<file path="src/rtl/rbm_gibbs_sequencer.sv">
// Gibbs-iteration sequencer for the RBM inference datapath: alternates hidden and
// classification passes and accumulates per-unit votes. Optional layer watchdog: RBM_WATCHDOG_EN.
module rbm_gibbs_sequencer #(
    parameter int output_dim      = 2,
    parameter int bitlength       = 12,
    parameter int iteration_num   = 30,
    parameter int iter_width      = 8,
    parameter int watchdog_cycles = 255
) (
    input  logic                            clock,
    input  logic                            reset,
    input  logic                            data_valid,
    output logic                            load_input,
    output logic                            h_start,
    input  logic                            h_done,
    output logic                            c_start,
    input  logic                            c_done,
    input  logic [output_dim-1:0]           c_sample,
    output logic [output_dim*bitlength-1:0] VoteDataPort,
    output logic [iter_width-1:0]           iter_count,
    output logic                            busy,
    output logic                            finish,
    output logic                            error
);

    typedef enum logic [2:0] {IDLE, LOAD, H_RUN, C_RUN, DONE} state_t;

    localparam logic [iter_width-1:0] ITER_LAST = iter_width'(iteration_num);
    localparam logic [bitlength-1:0]  VOTE_MAX  = {bitlength{1'b1}};

    state_t                state;
    logic [iter_width-1:0] iter_next;
    logic                  h_accept;
    logic                  c_accept;

    function automatic logic [bitlength-1:0] vote_sat_inc(input logic [bitlength-1:0] v,
                                                          input logic              hit);
        if (hit && (v != VOTE_MAX))
            return v + bitlength'(1);
        return v;
    endfunction

    assign iter_next = iter_count + iter_width'(1);
    // A done in the same cycle as its start pulse belongs to no pass and is dropped
    assign h_accept  = (state == H_RUN) && h_done && !h_start;
    assign c_accept  = (state == C_RUN) && c_done && !c_start;

`ifdef RBM_WATCHDOG_EN
    localparam int              WD_W    = (watchdog_cycles > 1) ? $clog2(watchdog_cycles) : 1;
    localparam logic [WD_W-1:0] WD_LAST = WD_W'(watchdog_cycles - 1);

    logic [WD_W-1:0] wd_cnt;
    logic            wd_run;
    logic            wd_expired;

    assign wd_run     = (state == H_RUN) || (state == C_RUN);
    assign wd_expired = wd_run && !h_accept && !c_accept && (wd_cnt == WD_LAST);

    // Counter restarts on every state entry; only waiting cycles in a run state advance it
    always_ff @(posedge clock or negedge reset) begin
        if (!reset) begin
            wd_cnt <= '0;
            error  <= 1'b0;
        end else begin
            if (wd_run && !h_accept && !c_accept && !wd_expired)
                wd_cnt <= wd_cnt + WD_W'(1);
            else
                wd_cnt <= '0;

            if ((state == IDLE) && data_valid)
                error <= 1'b0;
            else if (wd_expired)
                error <= 1'b1;
        end
    end
`else
    // No watchdog in this build: error is constant 0 for any legal watchdog_cycles
    assign error = (watchdog_cycles < 0);
`endif

    always_ff @(posedge clock or negedge reset) begin
        if (!reset) begin
            state        <= IDLE;
            load_input   <= 1'b0;
            h_start      <= 1'b0;
            c_start      <= 1'b0;
            VoteDataPort <= '0;
            iter_count   <= '0;
            busy         <= 1'b0;
            finish       <= 1'b0;
        end else begin
            load_input <= 1'b0;
            h_start    <= 1'b0;
            c_start    <= 1'b0;

            case (state)
                IDLE: begin
                    if (data_valid) begin
                        state        <= LOAD;
                        load_input   <= 1'b1;
                        busy         <= 1'b1;
                        VoteDataPort <= '0;
                        iter_count   <= '0;
                    end
                end
                LOAD: begin
                    state   <= H_RUN;
                    h_start <= 1'b1;
                end
                H_RUN: begin
                    if (h_accept) begin
                        state   <= C_RUN;
                        c_start <= 1'b1;
                    end
                end
                C_RUN: begin
                    if (c_accept) begin
                        for (int k = 0; k < output_dim; k++)
                            VoteDataPort[k*bitlength +: bitlength] <=
                                vote_sat_inc(VoteDataPort[k*bitlength +: bitlength], c_sample[k]);
                        iter_count <= iter_next;
                        if (iter_next == ITER_LAST) begin
                            state  <= DONE;
                            busy   <= 1'b0;
                            finish <= 1'b1;
                        end else begin
                            state   <= H_RUN;
                            h_start <= 1'b1;
                        end
                    end
                end
                DONE: begin
                    // Requires data_valid to drop so a held-high level never retriggers
                    if (!data_valid) begin
                        state  <= IDLE;
                        finish <= 1'b0;
                    end
                end
                default: begin
                    state  <= IDLE;
                    busy   <= 1'b0;
                    finish <= 1'b0;
                end
            endcase

`ifdef RBM_WATCHDOG_EN
            if (wd_expired) begin
                state  <= DONE;
                busy   <= 1'b0;
                finish <= 1'b1;
            end
`endif
        end
    end

endmodule

</file>
<file path="config.mk">
export PLATFORM = ihp-sg13g2
export DESIGN_NAME = rbm_gibbs_sequencer
export DESIGN_NICKNAME = d
export VERILOG_FILES = /design/src/rtl/rbm_gibbs_sequencer.sv
export SDC_FILE = /design/constraint.sdc
export NUM_CORES = 1
export LEC_CHECK = 0
export BUFFER_PORTS_ARGS = -buffer_cell sg13g2_buf_2
export CAP_MARGIN = 20
export CORE_UTILIZATION = 40
export DETAILED_ROUTE_END_ITERATION = 8
export GPL_TIMING_DRIVEN = 0
export PLACE_DENSITY = 0.61
export SLEW_MARGIN = 20
export SYNTH_ARGS = -nofsm -noshare
export SYNTH_HDL_FRONTEND = slang
export SYNTH_SLANG_ARGS = --single-unit
</file>
<file path="constraint.sdc">
create_clock -name clock -period 3.4 [get_ports clock]
set_input_delay 0.85 -clock clock [delete_from_list [all_inputs] [get_ports clock]]
set_output_delay 0.85 -clock clock [all_outputs]
set_load 0.005 [all_outputs]
</file>
<file path="ihp-sg13g2_excerpts/config.mk">
# Excerpt of ihp-sg13g2/config.mk
# A value set with ?= is a default, which the design's own settings replace.
export DONT_USE_CELLS += \
sg13g2_lgcp_1 \
sg13g2_sighold \
sg13g2_slgcp_1 \
sg13g2_dfrbp_2
export IO_PLACER_V ?= Metal2
export IO_PLACER_H ?= Metal3
export CORE_MARGIN ?= 17.5
export PLACE_DENSITY ?= 0.65
export MIN_ROUTING_LAYER    ?= Metal2
export MAX_ROUTING_LAYER    ?= Metal5
</file>
<file path="ihp-sg13g2_excerpts/tech.lef">
# Excerpt of ihp-sg13g2/lef/sg13g2_tech.lef
LAYER Metal1
  TYPE ROUTING ;
  DIRECTION HORIZONTAL ;
  PITCH 0.42 ;
  WIDTH 0.16 ;
END Metal1
LAYER Metal2
  TYPE ROUTING ;
  DIRECTION VERTICAL ;
  PITCH 0.48 ;
  WIDTH 0.20 ;
END Metal2
LAYER Metal3
  TYPE ROUTING ;
  DIRECTION HORIZONTAL ;
  PITCH 0.42 ;
  WIDTH 0.20 ;
END Metal3
LAYER Metal4
  TYPE ROUTING ;
  DIRECTION VERTICAL ;
  PITCH 0.48 ;
  WIDTH 0.20 ;
END Metal4
LAYER Metal5
  TYPE ROUTING ;
  DIRECTION HORIZONTAL ;
  PITCH 0.42 ;
  WIDTH 0.20 ;
END Metal5
# Excerpt of ihp-sg13g2/lef/sg13g2_stdcell.lef
SITE CoreSite
  CLASS CORE ;
  SIZE 0.48 BY 3.78 ;
END CoreSite
</file>
<file path="ihp-sg13g2_excerpts/setRC.tcl">
# Excerpt of ihp-sg13g2/setRC.tcl
# Resistance in kohm and capacitance in pF, per um of wire. Final timing uses extracted values instead.
set_layer_rc -layer Metal2 -resistance 2.53519E-03 -capacitance 1.69121E-04
set_layer_rc -layer Metal3 -resistance 1.54329E-03 -capacitance 1.82832E-04
set_layer_rc -layer Metal4 -resistance 6.31424E-04 -capacitance 1.66454E-04
set_layer_rc -layer Metal5 -resistance 6.84051E-04 -capacitance 8.57431E-05
set_wire_rc -signal -resistance 2.07259E-03 -capacitance 1.73072E-04
set_wire_rc -clock -resistance 2.48603E-03 -capacitance 1.44812E-04
</file>
<file path="ihp-sg13g2_excerpts/cells.lib">
/* An excerpt, not the whole library; the values are those that the flow read. It holds, for a
   selection of cell families, the type with the most instances after synthesis of the first run.
   Some cells of the worst setup path after synthesis of the first run are included. Delay tables
   are given for some arcs of that path. Where several tables fit an arc's edges, the slowest sets
   its delay; tables that set no delay on this path are left out. Other cells, attributes and tables
   are omitted. */
/* ihp-sg13g2/lib/sg13g2_stdcell_typ_1p20V_25C.lib */
library (sg13g2_stdcell_typ_1p20V_25C) {
  delay_model : table_lookup;
  capacitive_load_unit (1,pf);
  leakage_power_unit : "1pW";
  time_unit : "1ns";
  voltage_unit : "1V";
  input_threshold_pct_fall : 50;
  input_threshold_pct_rise : 50;
  nom_temperature : 25;
  nom_voltage : 1.2;
  output_threshold_pct_fall : 50;
  output_threshold_pct_rise : 50;
  slew_lower_threshold_pct_fall : 20;
  slew_lower_threshold_pct_rise : 20;
  slew_upper_threshold_pct_fall : 80;
  slew_upper_threshold_pct_rise : 80;
  operating_conditions (sg13g2_stdcell_typ_1p20V_25C) {
    process : 1;
    temperature : 25;
    voltage : 1.2;
  }
  lu_table_template (TIMING_DELAY_7x7ds1) {
    variable_1 : input_net_transition;
    variable_2 : total_output_net_capacitance;
  }
  cell (sg13g2_a21oi_1) {
    area : 9.072;
    cell_leakage_power : 114.477;
    pin (Y) {
      direction : "output";
      function : "!((A1*A2)+B1)";
      max_capacitance : 0.3;
    }
    pin (A1) {
      direction : "input";
      capacitance : 0.00301392;
    }
    pin (A2) {
      direction : "input";
      capacitance : 0.00304949;
    }
    pin (B1) {
      direction : "input";
      capacitance : 0.00287829;
    }
  }
  cell (sg13g2_a22oi_1) {
    area : 10.8486;
    pin (Y) {
      direction : "output";
      function : "!((A1*A2)+(B1*B2))";
      max_capacitance : 0.3;
      timing () {
        related_pin : "B2";
        timing_sense : negative_unate;
        timing_type : combinational;
        when : "(A1 * !A2)";
        cell_fall (TIMING_DELAY_7x7ds1) {
          index_1 ("0.0186, 0.0966, 0.174, 0.3294, 0.6408, 1.263, 2.5074");
          index_2 ("0.001, 0.0234, 0.039, 0.0648, 0.108, 0.18, 0.3");
          values ( \
            "0.0346027, 0.128508, 0.192537, 0.297978, 0.474808, 0.768829, 1.25867", \
            "0.0598503, 0.170419, 0.23514, 0.340913, 0.517417, 0.811947, 1.30177", \
            "0.0741788, 0.206527, 0.275347, 0.382694, 0.559502, 0.853616, 1.34394", \
            "0.0935818, 0.263053, 0.343488, 0.461037, 0.642365, 0.936887, 1.42612", \
            "0.1207, 0.346919, 0.449692, 0.590871, 0.795374, 1.10384, 1.59528", \
            "0.156251, 0.466003, 0.601299, 0.786018, 1.0386, 1.39681, 1.92503", \
            "0.202641, 0.623543, 0.812434, 1.06019, 1.39482, 1.84742, 2.47895" \
          );
        }
      }
    }
    pin (A1) {
      direction : "input";
      capacitance : 0.00310361;
    }
    pin (A2) {
      direction : "input";
      capacitance : 0.00309569;
    }
    pin (B1) {
      direction : "input";
      capacitance : 0.00303787;
    }
    pin (B2) {
      direction : "input";
      capacitance : 0.00301539;
    }
  }
  cell (sg13g2_dfrbpq_1) {
    area : 48.9888;
    cell_leakage_power : 510.516;
    pin (Q) {
      direction : "output";
      function : "IQ";
      max_capacitance : 0.3;
    }
    pin (CLK) {
      direction : "input";
      capacitance : 0.00276968;
    }
    pin (D) {
      direction : "input";
      capacitance : 0.00141962;
    }
    pin (RESET_B) {
      direction : "input";
      capacitance : 0.00508666;
    }
    ff (IQ,IQN) {
      clear : "RESET_B'";
      clocked_on : "CLK";
      next_state : "D";
    }
  }
  cell (sg13g2_inv_1) {
    area : 5.4432;
    cell_leakage_power : 63.0032;
    pin (Y) {
      direction : "output";
      function : "!(A)";
      max_capacitance : 0.3;
    }
    pin (A) {
      direction : "input";
      capacitance : 0.00286745;
    }
  }
  cell (sg13g2_nor2_1) {
    area : 7.2576;
    cell_leakage_power : 82.9235;
    pin (Y) {
      direction : "output";
      function : "!(A+B)";
      max_capacitance : 0.3;
    }
    pin (A) {
      direction : "input";
      capacitance : 0.00304068;
    }
    pin (B) {
      direction : "input";
      capacitance : 0.00291906;
    }
  }
  cell (sg13g2_nor2b_2) {
    area : 12.7008;
    pin (Y) {
      direction : "output";
      function : "!(A+!B_N)";
      max_capacitance : 0.6;
      timing () {
        related_pin : "B_N";
        timing_sense : positive_unate;
        timing_type : combinational;
        cell_rise (TIMING_DELAY_7x7ds1) {
          index_1 ("0.0186, 0.0966, 0.174, 0.3294, 0.6408, 1.263, 2.5074");
          index_2 ("0.001, 0.0468, 0.078, 0.1296, 0.216, 0.36, 0.6");
          values ( \
            "0.0785573, 0.213982, 0.30378, 0.452294, 0.700361, 1.11411, 1.80351", \
            "0.116584, 0.252127, 0.34221, 0.490906, 0.739416, 1.15316, 1.84362", \
            "0.14183, 0.278166, 0.368214, 0.51686, 0.765546, 1.17908, 1.86885", \
            "0.178896, 0.316831, 0.406917, 0.555457, 0.803968, 1.21797, 1.90772", \
            "0.230183, 0.372619, 0.462722, 0.611102, 0.859727, 1.27363, 1.96328", \
            "0.299348, 0.451771, 0.541562, 0.690273, 0.938432, 1.35275, 2.04218", \
            "0.39223, 0.563752, 0.653312, 0.801278, 1.05065, 1.46385, 2.15312" \
          );
        }
      }
    }
    pin (A) {
      direction : "input";
      capacitance : 0.00567165;
    }
    pin (B_N) {
      direction : "input";
      capacitance : 0.00268047;
    }
  }
  cell (sg13g2_o21ai_1) {
    area : 9.072;
    cell_leakage_power : 126.64;
    pin (Y) {
      direction : "output";
      function : "!((A1+A2)*B1)";
      max_capacitance : 0.3;
    }
    pin (A1) {
      direction : "input";
      capacitance : 0.00337155;
    }
    pin (A2) {
      direction : "input";
      capacitance : 0.0033406;
    }
    pin (B1) {
      direction : "input";
      capacitance : 0.00320963;
    }
  }
  cell (sg13g2_or4_1) {
    area : 14.5152;
    pin (X) {
      direction : "output";
      function : "(A+B+C+D)";
      max_capacitance : 0.3;
      timing () {
        related_pin : "A";
        timing_sense : positive_unate;
        timing_type : combinational;
        cell_fall (TIMING_DELAY_7x7ds1) {
          index_1 ("0.0186, 0.0966, 0.174, 0.3294, 0.6408, 1.263, 2.5074");
          index_2 ("0.001, 0.0234, 0.039, 0.0648, 0.108, 0.18, 0.3");
          values ( \
            "0.186325, 0.273292, 0.314355, 0.376627, 0.47518, 0.635858, 0.90263", \
            "0.21251, 0.299456, 0.341238, 0.403, 0.501472, 0.662333, 0.928837", \
            "0.231399, 0.318971, 0.360401, 0.422785, 0.520952, 0.681753, 0.948369", \
            "0.259576, 0.349301, 0.391453, 0.454151, 0.552887, 0.713769, 0.980452", \
            "0.297874, 0.392412, 0.436033, 0.500334, 0.599201, 0.760749, 1.0277", \
            "0.342544, 0.448359, 0.494647, 0.560988, 0.661532, 0.823234, 1.09098", \
            "0.390952, 0.517973, 0.570618, 0.642783, 0.748923, 0.912335, 1.18113" \
          );
        }
      }
    }
    pin (A) {
      direction : "input";
      capacitance : 0.00258785;
    }
    pin (B) {
      direction : "input";
      capacitance : 0.00249715;
    }
    pin (C) {
      direction : "input";
      capacitance : 0.00246439;
    }
    pin (D) {
      direction : "input";
      capacitance : 0.00238229;
    }
  }
}
</file>
# Word level (Yosys, flattened, before mapping)

Cells that the tools add are included.

Input port bits: 7
Register bits: 40
Output and inout bits: 38
Word-level logic and storage cells: 83

Mux-type cells: 37
Reductions and logical operators: 18
$add $sub $neg: 3
Equality and inequality tests: 14
Bitwise gates (word level): 2

Operator list:

| operator                                                        | count |
|---|---|
| 12-bit 2-to-1 mux                                               | 4 |
| 24-bit 2-to-1 mux                                               | 2 |
| 24-bit case mux with 2 select lines                             | 1 |
| 12-bit by 1-bit adder with 12-bit output, second input constant | 2 |
| 12-bit != test, second input constant                           | 2 |
| 4-bit AND reduction                                             | 5 |
| 1-bit 2-to-1 mux                                                | 18 |
| 8-bit 2-to-1 mux                                                | 2 |
| 8-bit case mux with 2 select lines                              | 1 |
| 3-bit 2-to-1 mux                                                | 5 |
| 3-bit case mux with 5 select lines                              | 1 |
| 8-bit by 1-bit adder with 8-bit output, second input constant   | 1 |
| 8-bit by 5-bit == test with 1-bit output, second input constant | 1 |
| 2-bit != test, second input constant                            | 4 |
| 3-bit by 2-bit == test with 1-bit output, second input constant | 2 |
| 1-bit logical AND                                               | 6 |
| 2-bit by 1-bit != test with 1-bit output, second input constant | 3 |
| 1-bit case mux with 3 select lines                              | 2 |
| 3-bit OR reduction                                              | 2 |
| 3-bit by 1-bit == test with 1-bit output, second input constant | 1 |
| 3-bit == test, second input constant                            | 1 |
| 3-bit logical NOT                                               | 1 |
| 3-bit AND reduction                                             | 1 |
| 1-bit logical NOT                                               | 2 |
| 3 further kinds                                                 | 4 |

# Depth between registers and ports, before layout

Gate-level depths: netlist of the first run.

Word-level depth: 8
Mapped depth: 7
Mapped depth without buffers: 5

# Least setup slack after synthesis of the first run

No wires, ideal clock.

Path kind: input -> register
Start: input port c_done
End: register VoteDataPort[18]
Arrival: 1625 ps
Cell stages on the path: 6
Path buffers: 1
Setup slack: 1648 ps
Required time: 3273 ps
Library setup time: 127 ps
Cells stage by stage: nor2b_2 -> a22oi_1 -> or4_1 -> buf_4 -> or3_1 -> o21ai_1

Cells in the longest elaborated chain, start to end: 4

RTL lines:

| what                           | line | RTL |
|---|---|---|
| start, declared                | 17   | `input logic c_done,` |
| 1-bit logical AND (2 in a row) | 46   | `assign c_accept = (state == C_RUN) && c_done && !c_start;` |
| 2-bit != test (no line)        | --   |  |
| 4-bit AND reduction (no line)  | --   |  |
| end signal, assigned by index  | 119  | `VoteDataPort[k*bitlength +: bitlength] <=` |
| end, declared                  | 19   | `output logic [output_dim*bitlength-1:0] VoteDataPort,` |

Every way passes these cells.
A chain may end at the register's enable or synchronous reset.

# Final worst setup path of the first run

Start: input port c_done
End: register VoteDataPort[5]

The elaborated chain is that of the path after synthesis.

# The excerpt's cells in the synthesized netlist of the first run

Instances and area:

| cell             | count | area of all instances (µm²) |
|---|---|---|
| dfrbpq_1         | 40    | 1959.6 |
| o21ai_1          | 37    | 335.7 |
| nor2_1           | 18    | 130.6 |
| inv_1            | 16    | 87.1 |
| a21oi_1          | 15    | 136.1 |
| or4_1            | 2     | 29.0 |
| nor2b_2          | 1     | 12.7 |
| a22oi_1          | 1     | 10.8 |
| other types (25) | 117   | 1261.0 |
| total            | 247   | 3962.6 |

# Slew, load and delay along the worst setup path after synthesis of the first run

No wires, ideal clock.

Path kind: input -> register
Input arrival: 0.8500 ns

Arc by arc:

| cell    | timing arc | edges      | slew at the input (ns) | fanout | output load (pF) | arc delay (ns) | output arrival (ns) |
|---|---|---|---|---|---|---|---|
| nor2b_2 | B_N->Y     | rise->rise | 0.0000                 | 6      | 0.0231           | 0.1349         | 0.9849 |
| a22oi_1 | B2->Y      | rise->fall | 0.1142                 | 6      | 0.0164           | 0.1424         | 1.1272 |
| or4_1   | A->X       | fall->fall | 0.1277                 | 1      | 0.0036           | 0.2300         | 1.3572 |
| buf_4   | A->X       | fall->fall | 0.0441                 | 9      | 0.0274           | 0.0931         | 1.4503 |
| or3_1   | B->X       | fall->fall | 0.0363                 | 1      | 0.0031           | 0.1416         | 1.5919 |
| o21ai_1 | B1->Y      | fall->rise | 0.0349                 | 1      | 0.0014           | 0.0327         | 1.6246 |

Arrival: 1.6246 ns
Required time: 3.2727 ns
Setup slack: 1.6480 ns

==> summary.md, run 1 <==
## Run status
- complete, no violations — outcome

## Power
- 2.63 mV — Worst IR Drop VDD
- 0.241 — Gate power share
- 0.159 — Clk network pwr share
- 0.336 mW — switching pwr
- 0.600 — Flop pwr share
- 0.956 mW — Internal Dissipation
- 312 nW — Leakage
- 280 nW/µm² — ratio of total power to cell area
- 0.260 — fraction of power spent switching nets

## Setup path
- simple AND/OR/NAND/NOR gates — family with the most delay on the worst path
- 0.27 ns — delay of the slowest critical-path stage
- 2.01 ns — endpoint arrival time on the critical path
- state[0]$_DFFE_PN0P_ — Reg2Reg Launch Point
- in -> reg — classification of the worst setup path
- 3 — Buffers & Inverters on Critical Path
- c_done — startpoint of the worst setup timing path
- 3.51 ns — required arrival time at the worst endpoint
- primary input — startpoint types
- a221oi_1 — library cell contributing the largest single delay on the critical path
- 8 — largest driver fanout on the critical path
- buf_2, nor2b_2, nand2_2, a221oi_1, buf_4, buf_1, nor2b_1, o21ai_1 — cell-by-cell trace of the critical path
- register — Critical Path End Type

## STA
- 0.00650 ns — clock tree skew after final layout
- 0 — number of max-slew violations in the final report
- 527 MHz — Highest Clock Rate
- 0 — final count of hold timing violations
- false — unrepaired setup endpoints after global routing
- 0.558 — final clock period utilization by the worst path
- 0 — number of max-fanout violations in the final report
- 0 — setup-violating endpoint count in the final report
- 0.295 ns — Worst-Margin Slew
- 0 ns — post-route setup TNS
- 0.311 ns — minimum hold slack
- 0.882 — worst slew slack as a fraction of its limit
- 1.90 ns — fin crit period

## CTS
- 0.04 ns — clock edge transition at the registers on the reported setup and hold paths
- 40 — Sink Count
- 2 — maximum buffer depth of the clock tree
- 3 — number of H-tree levels
- 0 — buffers inserted during post-CTS setup optimization
- built — CTS tree
- 0.23 ns — later-pin clock latency in the skew report
- 0 — post-CTS sizing
- 0 — total of hold buffers inserted after clock tree synthesis
- 9 — number of buffers created by CTS
- buf_4 — cell chosen for the clock root

## Yosys
- dfrbpq_1 49%, o21ai_1 8.5%, a21o_1 3.8% — largest cells by area after synthesis
- 16.0 µm² — Synth Area per Inst
- 33 — number of distinct library cells after synthesis
- 3960 µm² — post-synthesis cell area
- 1 — YS warnings
- 0.495 — share of the synthesized area in the top cell type
- 247 — post-synthesis instance total
- 254 — synthesized net count
- 0.495 — part of the Yosys area used for sequential elements
- dfrbpq_1 — cell type contributing the most total cell area after synthesis
- 40 — FF+latch count, synth

## Routing
- 4 — DRT Pass-1 Iters
- 0 — DRC Markers
- 4.13 mm — Metal2 WL
- 133 µm — total Metal4 wirelength after detailed routing
- 3.73 mm — Metal3 routed wirelength
- 25.3 µm — post-DR wirelength/cell
- 0 — ANT nets after route
- 126 — Starting DRT DRC Count
- 1,974 — via count of the routed design
- 6.25 — Vias/cell
- 8.00 mm — WL final

## Floorplanning
- 9340 µm² — Placeable Area
- 25 — site row count
- 0 — number of tap instances
- 135 µm — width of the die
- 0.424 — starting density of the core
- 18,100 µm² — floorplan die area
- 135 µm — die height
- 45 — count of boundary I/O pins

## Global routing
- 0.0636 — overall track demand over capacity in global routing
- 0 — number of antenna violations at the first check in global routing
- 9 — maximum number of pins on one net before global-route repair
- 1,980 — via count of the first global-routing pass
- 12.7 mm — first-pass GRT wire length
- 0 — total grt overflow

## Job
- 0 — max-cap violations

## Finish
- 16.3% — Syn-to-layout area delta
- 0 — n_diodes
- 325 — number of nets in the layout
- 0.203 — share of layout cells above drive strength 1

## Hold path
- reg -> reg — class of the worst hold path
- finish$_DFFE_PN0P_ — Min-Delay Startpoint

## Placed design
- 43 — number of port buffers
- 0.480 — Final Wtd Congestion
- 6.08 mm — post-detail-place hpwl

==> stage by stage <==
stage	utilization	power [mW]	instances	cell area [µm²]	worst slack (ns)
after detailed placement	0.479	1.10	307	4480	1.25
after floorplan	-	0.961	247	3960	1.65
after CTS	0.493	1.30	316	4610	1.50
after global routing	0.493	1.36	316	4610	1.40
after global placement	0.466	1.07	290	4350	1.40
final	0.493	1.29	316	4610	1.50
==> worst paths after layout <==
path,end,slack [ns],depth (start not counted)
max,VoteDataPort[5]$_DFFE_PN0P_,1.50,8
min,finish$_DFFE_PN0P_,0.31,2
max reg2reg,VoteDataPort[5]$_DFFE_PN0P_,1.79,9
min reg2reg,finish$_DFFE_PN0P_,0.31,2
max in group asynchronous,busy$_DFFE_PN0P_,1.91,4
min in group asynchronous,VoteDataPort[14]$_DFFE_PN0P_,1.10,3
==> state kept, by name (all words and copies together) (netlist names) <==
register,cells
VoteDataPort,24
busy,1
c_start,1
finish,1
h_start,1
iter_count,8
load_input,1
state,3
==> layout make-up <==
type / instances / area [µm²]
timing repair buffer: 60 / 513
inverter: 16 / 87.1
clock buffer: 9 / 131
buffer: 10 / 125
tie: 1 / 7.26
sequential: 40 / 1960
fill: 583 / 4740
multi-input combinational: 180 / 1780
==> synthesized netlist by cell type, drive strengths merged <==
master and number:
nor2 19, nor4 3, and4 1, inv 16
nand3 11, xnor2 1, nand4 11, dfrbpq 40
a221oi 2, a22oi 1, nand3b 4, or3 4
nand2 16, and3 3, o21ai 37, nand2b 5
or2 3, nor2b 5, and2 10, a21oi 15
buf 10, or4 2, tielo 1, mux2 5
nor3 10, a21o 12
==> tightest hold or removal path: stages (launching register included) <==
cell      delay (ns)
dfrbpq_1        0.19
nand3_1         0.05
o21ai_1         0.04
==> power groups by stage <==
stage                     clock network, mW  logic, mW  registers, mW
after floorplan                           0      0.179          0.781
after global placement                    0      0.282          0.792
after detailed placement                  0      0.315          0.783
after CTS                             0.209      0.317          0.775
after global routing                  0.228      0.353          0.783
final                                 0.205      0.312          0.775
==> cell usage in the layout (no fill, tap or decap), types with 11 or more instances in the layout <==
cell / instances
a21o_1: 12
a21oi_1: 15
buf_1: 20
buf_2: 46
buf_4: 11
dfrbpq_1: 40
inv_1: 16
nand2_1: 14
nand3_1: 11
nand4_1: 11
nor2_1: 18
o21ai_1: 37
==> metal layers <==
metal / global-route usage / up-vias / part of all wire
Metal1: - / 1053 / -
Metal2: 0.156 / 891 / 0.52
Metal3: 0.104 / 26 / 0.47
Metal4: 0 / 4 / 0.017
Metal5: 0 / - / 0.00075
==> logic make-up after synthesis <==
family | after synthesis | synth area share
buffers and inverters | 26 | 0.0536
flip-flops | 40 | 0.495
multiplexers | 5 | 0.0229
AO/OA/AOI/OAI | 67 | 0.168
AND/OR/NAND/NOR | 107 | 0.256
other | 1 | 0.00183
XOR/XNOR | 1 | 0.00366
(Power assumes the default switching activity.)
==> inputs of run 2 (changes only) <==
PLACE_DENSITY = 0.64   (was 0.61)
clock period = 1.6 ns   (was 3.4 ns; I/O delays follow)
==> summary.md, run 2 (synthesis gave the netlist of run 1 again) <==
## Hold path
- reg -> reg — class of the worst hold path

## Finish
- VoteDataPort — register name with the most flops
- 328 — number of nets in the layout
- 0 — n_diodes
- 49 x buf_2, 39 x dfrbpq_1, 37 x o21ai_1 — most frequent cells in the layout
- 17.0% — Syn-to-layout area delta
- 24 — max FFs per register
- 0.213 — share of layout cells above drive strength 1
- VoteDataPort x24, iter_count x8, state x3 — largest registers
- 319 — final std cells w/o fill
- buf_2 — most common cell after layout, fill and taps aside

## Routing
- 43 µm — total Metal4 wirelength after detailed routing
- 8.27 mm — WL final
- 93 — Starting DRT DRC Count
- 25.9 µm — post-DR wirelength/cell
- 4.42 mm — Metal2 WL
- 0 — DRC Markers
- 0 — ANT nets after route
- 6.13 — Vias/cell
- 4 — DRT Pass-1 Iters
- 3.80 mm — Metal3 routed wirelength
- 1,954 — via count of the routed design

## Global routing
- 13.0 mm — first-pass GRT wire length
- 0 — total grt overflow
- 1,938 — via count of the first global-routing pass
- 0.0656 — overall track demand over capacity in global routing
- 0 — number of antenna violations at the first check in global routing
- 9 — maximum number of pins on one net before global-route repair

## STA
- 0.925 — final clock period utilization by the worst path
- 0 ns — post-route setup TNS
- 0.120 ns — final setup slack of the worst path
- 0.00340 ns — clock tree skew after final layout
- 676 MHz — Highest Clock Rate
- 0 — setup-violating endpoint count in the final report
- 1.48 ns — fin crit period
- 0 — number of max-fanout violations in the final report
- 0 — number of max-slew violations in the final report
- 0.893 — worst slew slack as a fraction of its limit
- false — unrepaired setup endpoints after global routing
- 0 — final count of hold timing violations
- 0.269 ns — Worst-Margin Slew

## CTS
- built — CTS tree
- 0.23 ns — later-pin clock latency in the skew report
- 3 — number of H-tree levels
- 0.04 ns — clock edge transition at the registers on the reported setup and hold paths
- 0 — total of hold buffers inserted after clock tree synthesis
- 2 — maximum buffer depth of the clock tree
- 9 — number of buffers created by CTS
- buf_4 — cell chosen for the clock root
- 40 — Sink Count

## Power
- 0.248 — Gate power share
- 0.728 mW — switching pwr
- 3.95 mV — Worst IR Drop VDD
- 598 nW/µm² — ratio of total power to cell area
- 0.595 — Flop pwr share
- 314 nW — Leakage
- 0.262 — fraction of power spent switching nets
- 2.04 mW — Internal Dissipation
- 0.157 — Clk network pwr share

## Placed design
- -0.0931 ns — post-placement setup slack
- 43 — number of port buffers
- 6.27 mm — post-detail-place hpwl
- 0.482 — Final Wtd Congestion
- 306 — dpl cells

## Floorplanning
- 135 µm — die height
- 0 — number of tap instances
- 25 — site row count
- 135 µm — width of the die
- 9340 µm² — Placeable Area
- 45 — count of boundary I/O pins
- 18,100 µm² — floorplan die area
- 0.424 — starting density of the core

## Setup path
- reg -> reg — classification of the worst setup path
- 1.59 ns — endpoint arrival time on the critical path
- 8 — largest driver fanout on the critical path
- 1.71 ns — required arrival time at the worst endpoint
- register — startpoint types
- register — Critical Path End Type

## Job
- 0 — max-cap violations

## Run status
- complete, no violations — outcome

[run 2: cell types whose count changed in the layout (fill, tap and decap cells not counted)]
cell,delta
buf_2,+3
dfrbpq_1,-1
dfrbpq_2,+1
[run 2: area by class of cell]
class | instances | area [µm²]
multi-input combinational | 180 | 1780
tie | 1 | 7.26
clock buffer | 9 | 131
timing repair buffer | 63 | 541
fill | 560 | 4710
buffer | 10 | 125
inverter | 16 | 87.1
sequential | 40 | 1960
[run 2: worst paths after layout]
check	startpoint	endpoint	slack, ns	cells after the start
min in group asynchronous	reset	VoteDataPort[22]$_DFFE_PN0P_	0.55	2
max in group asynchronous	reset	VoteDataPort[10]$_DFFE_PN0P_	0.72	3
max reg2reg	VoteDataPort[0]$_DFFE_PN0P_	VoteDataPort[6]$_DFFE_PN0P_	0.12	8
max	VoteDataPort[0]$_DFFE_PN0P_	VoteDataPort[6]$_DFFE_PN0P_	0.12	8
min	finish$_DFFE_PN0P_	finish$_DFFE_PN0P_	0.31	2
min reg2reg	finish$_DFFE_PN0P_	finish$_DFFE_PN0P_	0.31	2
[run 2: per-stage QoR]
stage	util	power, mW	hold WS, ns	cell area, µm²
2_1_floorplan	-	2.04	0.287	3960
3_3_place_gp	0.466	2.28	0.298	4350
3_5_place_dp	0.478	2.34	0.311	4470
4_1_cts	0.493	2.78	0.319	4610
5_1_grt	0.496	2.92	0.347	4640
6_report	0.496	2.77	0.309	4640
[run 2: critical path, cell delays in order, from the launching register on]
cell and delay [ns]:
dfrbpq_1 0.19, buf_1 0.15, nand4_1 0.22, nor4_2 0.22
a221oi_1 0.17, buf_4 0.12, buf_2 0.11, o21ai_1 0.06
a21o_1 0.12
[run 2: power by group through the flow]
stage,logic (mW),clock network [mW],registers [mW]
2_1_floorplan,0.381,0,1.66
3_3_place_gp,0.598,0,1.68
3_5_place_dp,0.675,0,1.67
4_1_cts,0.684,0.445,1.65
5_1_grt,0.763,0.482,1.67
6_report,0.688,0.435,1.65
[run 2: metal layers]
metal / track usage / vias to the layer above / part of all wire
Metal2: 0.159 / 893 / 0.54
Metal4: 0 / 0 / 0.0052
Metal5: 0 / - / 0
Metal1: - / 1051 / -
Metal3: 0.109 / 10 / 0.46
[run 2: what timing repair did]
item | 4_1_cts | 5_1_grt
gates resized for setup | 1 | 3
pin swaps | 1 | 5
setup endpoints to repair | 10 | 19
cloned | 0 | 0
setup buffers | 1 | 3
==> inputs of run 3 (changes only) <==
BUFFER_PORTS_ARGS = default   (was -buffer_cell sg13g2_buf_2)
DONT_BUFFER_PORTS = 1   (was default)
PLACE_DENSITY = 0.58   (was 0.64)
==> summary.md, run 3 (synthesis gave the netlist of run 1 again) <==
## Setup path
- state[0]$_DFFE_PN0P_ — Reg2Reg Launch Point
- 1.70 ns — required arrival time at the worst endpoint
- dfrbpq_1 — library cell contributing the largest single delay on the critical path
- register — startpoint types
- 9 — reg2reg path depth
- VoteDataPort[2]$_DFFE_PN0P_ — reg-to-reg endpoint
- 0.26 ns — delay of the slowest critical-path stage
- buf_2 — crit-path most repeated cell
- nand3b_1, buf_2, buf_2, or2_1, a221oi_1, buf_8, buf_2, nand4_1, o21ai_1 — cell-by-cell trace of the critical path
- 8 — largest driver fanout on the critical path
- reg -> reg — classification of the worst setup path
- 0.14 ns — internal reg-to-reg setup slack
- 1.56 ns — endpoint arrival time on the critical path
- register — Critical Path End Type

## Power
- 4.00 mV — Worst IR Drop VDD
- 336 nW — Leakage
- 633 nW/µm² — ratio of total power to cell area

## Run status
- complete, no violations — outcome

## Routing
- 1,879 — via count of the routed design
- 6.91 — Vias/cell
- 7.86 mm — WL final
- 0 — ANT nets after route
- 0 — DRC Markers
- 144 — Starting DRT DRC Count
- 28.9 µm — post-DR wirelength/cell
- 4 — DRT Pass-1 Iters

## Floorplanning
- 45 — count of boundary I/O pins
- 18,100 µm² — floorplan die area
- 0 — number of tap instances
- 25 — site row count
- 135 µm — width of the die
- 0.424 — starting density of the core
- 135 µm — die height
- 9340 µm² — Placeable Area

## Global routing
- 0 — total grt overflow
- 12.3 mm — first-pass GRT wire length
- 0 — number of antenna violations at the first check in global routing
- 1,782 — via count of the first global-routing pass
- 41 — maximum number of pins on one net before global-route repair
- 0.0630 — overall track demand over capacity in global routing

## CTS
- 0.04 ns — clock edge transition at the registers on the reported setup and hold paths
- 3 — number of H-tree levels
- 0 — total of hold buffers inserted after clock tree synthesis
- 9 — number of buffers created by CTS
- buf_4 — cell chosen for the clock root
- 0.23 ns — later-pin clock latency in the skew report
- 2 — maximum buffer depth of the clock tree
- 40 — Sink Count
- built — CTS tree

## STA
- 0 ns — post-route setup TNS
- 1.46 ns — fin crit period
- 0.00263 ns — clock tree skew after final layout
- 0.914 — final clock period utilization by the worst path
- false — unrepaired setup endpoints after global routing
- 0 — setup-violating endpoint count in the final report
- 684 MHz — Highest Clock Rate
- 0 — number of max-fanout violations in the final report
- 0.879 — worst slew slack as a fraction of its limit
- 0 — final count of hold timing violations
- 0 — number of max-slew violations in the final report
- 0.303 ns — Worst-Margin Slew
- 0.138 ns — final setup slack of the worst path

## Finish
- VoteDataPort x24, iter_count x8, state x3 — largest registers
- 272 — final std cells w/o fill
- VoteDataPort — register name with the most flops
- 281 — number of nets in the layout
- 40 x dfrbpq_1, 37 x o21ai_1, 18 x nor2_1 — most frequent cells in the layout
- 24 — max FFs per register
- 6.41% — Syn-to-layout area delta
- 0 — n_diodes
- 565 — Filler Cells Inserted
- 0.0919 — share of layout cells above drive strength 1
- dfrbpq_1 — most common cell after layout, fill and taps aside

## Placed design
- 0.475 — Final Wtd Congestion
- -0.0303 ns — post-placement setup slack
- 5.63 mm — post-detail-place hpwl
- 0 — number of port buffers
- 255 — dpl cells

## Job
- 0 — max-cap violations

## Hold path
- in -> async — class of the worst hold path

-- run 3: cell types whose count changed in the layout (fill, tap and decap cells not counted), sizes merged --
| cell | change |
|---|---|
| buf | -47 |
-- run 3: worst max path at each step --
| stage | slack, ns | cells after the start | from | end |
|---|---|---|---|---|
| final | 0.14 | 9 | state[0]$_DFFE_PN0P_ | VoteDataPort[2]$_DFFE_PN0P_ |
| after detailed placement | -0.03 | 9 | state[0]$_DFFE_PN0P_ | VoteDataPort[5]$_DFFE_PN0P_ |
| after global placement | 0.11 | 6 | c_done | VoteDataPort[18]$_DFFE_PN0P_ |
| after floorplan | 0.30 | 6 | c_done | VoteDataPort[18]$_DFFE_PN0P_ |
| after global routing | 0.0005 | 7 | state[1]$_DFFE_PN0P_ | iter_count[4]$_DFFE_PN0P_ |
| after CTS | 0.03 | 9 | state[1]$_DFFE_PN0P_ | VoteDataPort[2]$_DFFE_PN0P_ |
-- run 3: layout make-up --
type                            count  area, µm²  area share
Timing Repair Buffer               16        123      0.0293
Inverter                           16       87.1      0.0207
Multi-Input combinational cell    180       1780       0.423
Clock buffer                        9        131      0.0310
Tie cell                            1       7.26     0.00172
Buffer                             10        125      0.0297
Sequential cell                    40       1960       0.465
-- run 3: layer usage --
| metal | wire (µm) | track usage | part of all wire | up-vias |
|---|---|---|---|---|
| Metal5 | 0 | 0 | 0 | - |
| Metal2 | 4000 | 0.161 | 0.51 | 889 |
| Metal3 | 3630 | 0.0982 | 0.46 | 38 |
| Metal1 | - | - | - | 952 |
| Metal4 | 232 | 0 | 0.030 | 0 |
-- run 3: through the flow --
stage	hold slack, ns	power, mW	cell area [µm²]	util
finish	0.269	2.67	4220	0.451
global route	0.245	2.81	4220	0.451
CTS	0.256	2.68	4150	0.444
detailed placement	0.330	2.24	4020	0.430
global placement	0.323	2.19	3960	0.424
floorplan	0.287	2.04	3960	-
-- run 3: critical path: cells and delay by family (launching register included) --
kind | cells | cell delay (ns)
buf+inv | 4 | 0.49
simple gates | 3 | 0.38
flops | 1 | 0.26
compound gates | 2 | 0.20
-- run 3: report_power, final --
| part | switching, mW | internal [mW] | total [mW] |
|---|---|---|---|
| combinational | 0.313 | 0.224 | 0.538 |
| sequential | 0.150 | 1.54 | 1.69 |
| clock | 0.231 | 0.206 | 0.438 |
-- run 3: repair_timing --
item | in CTS | in global routing
setup buffers | 0 | 8
endpoints found under the hold margin | 0 | 0
endpoints found under the setup margin | 9 | 17
pin swaps | 0 | 4
resized for setup | 1 | 2
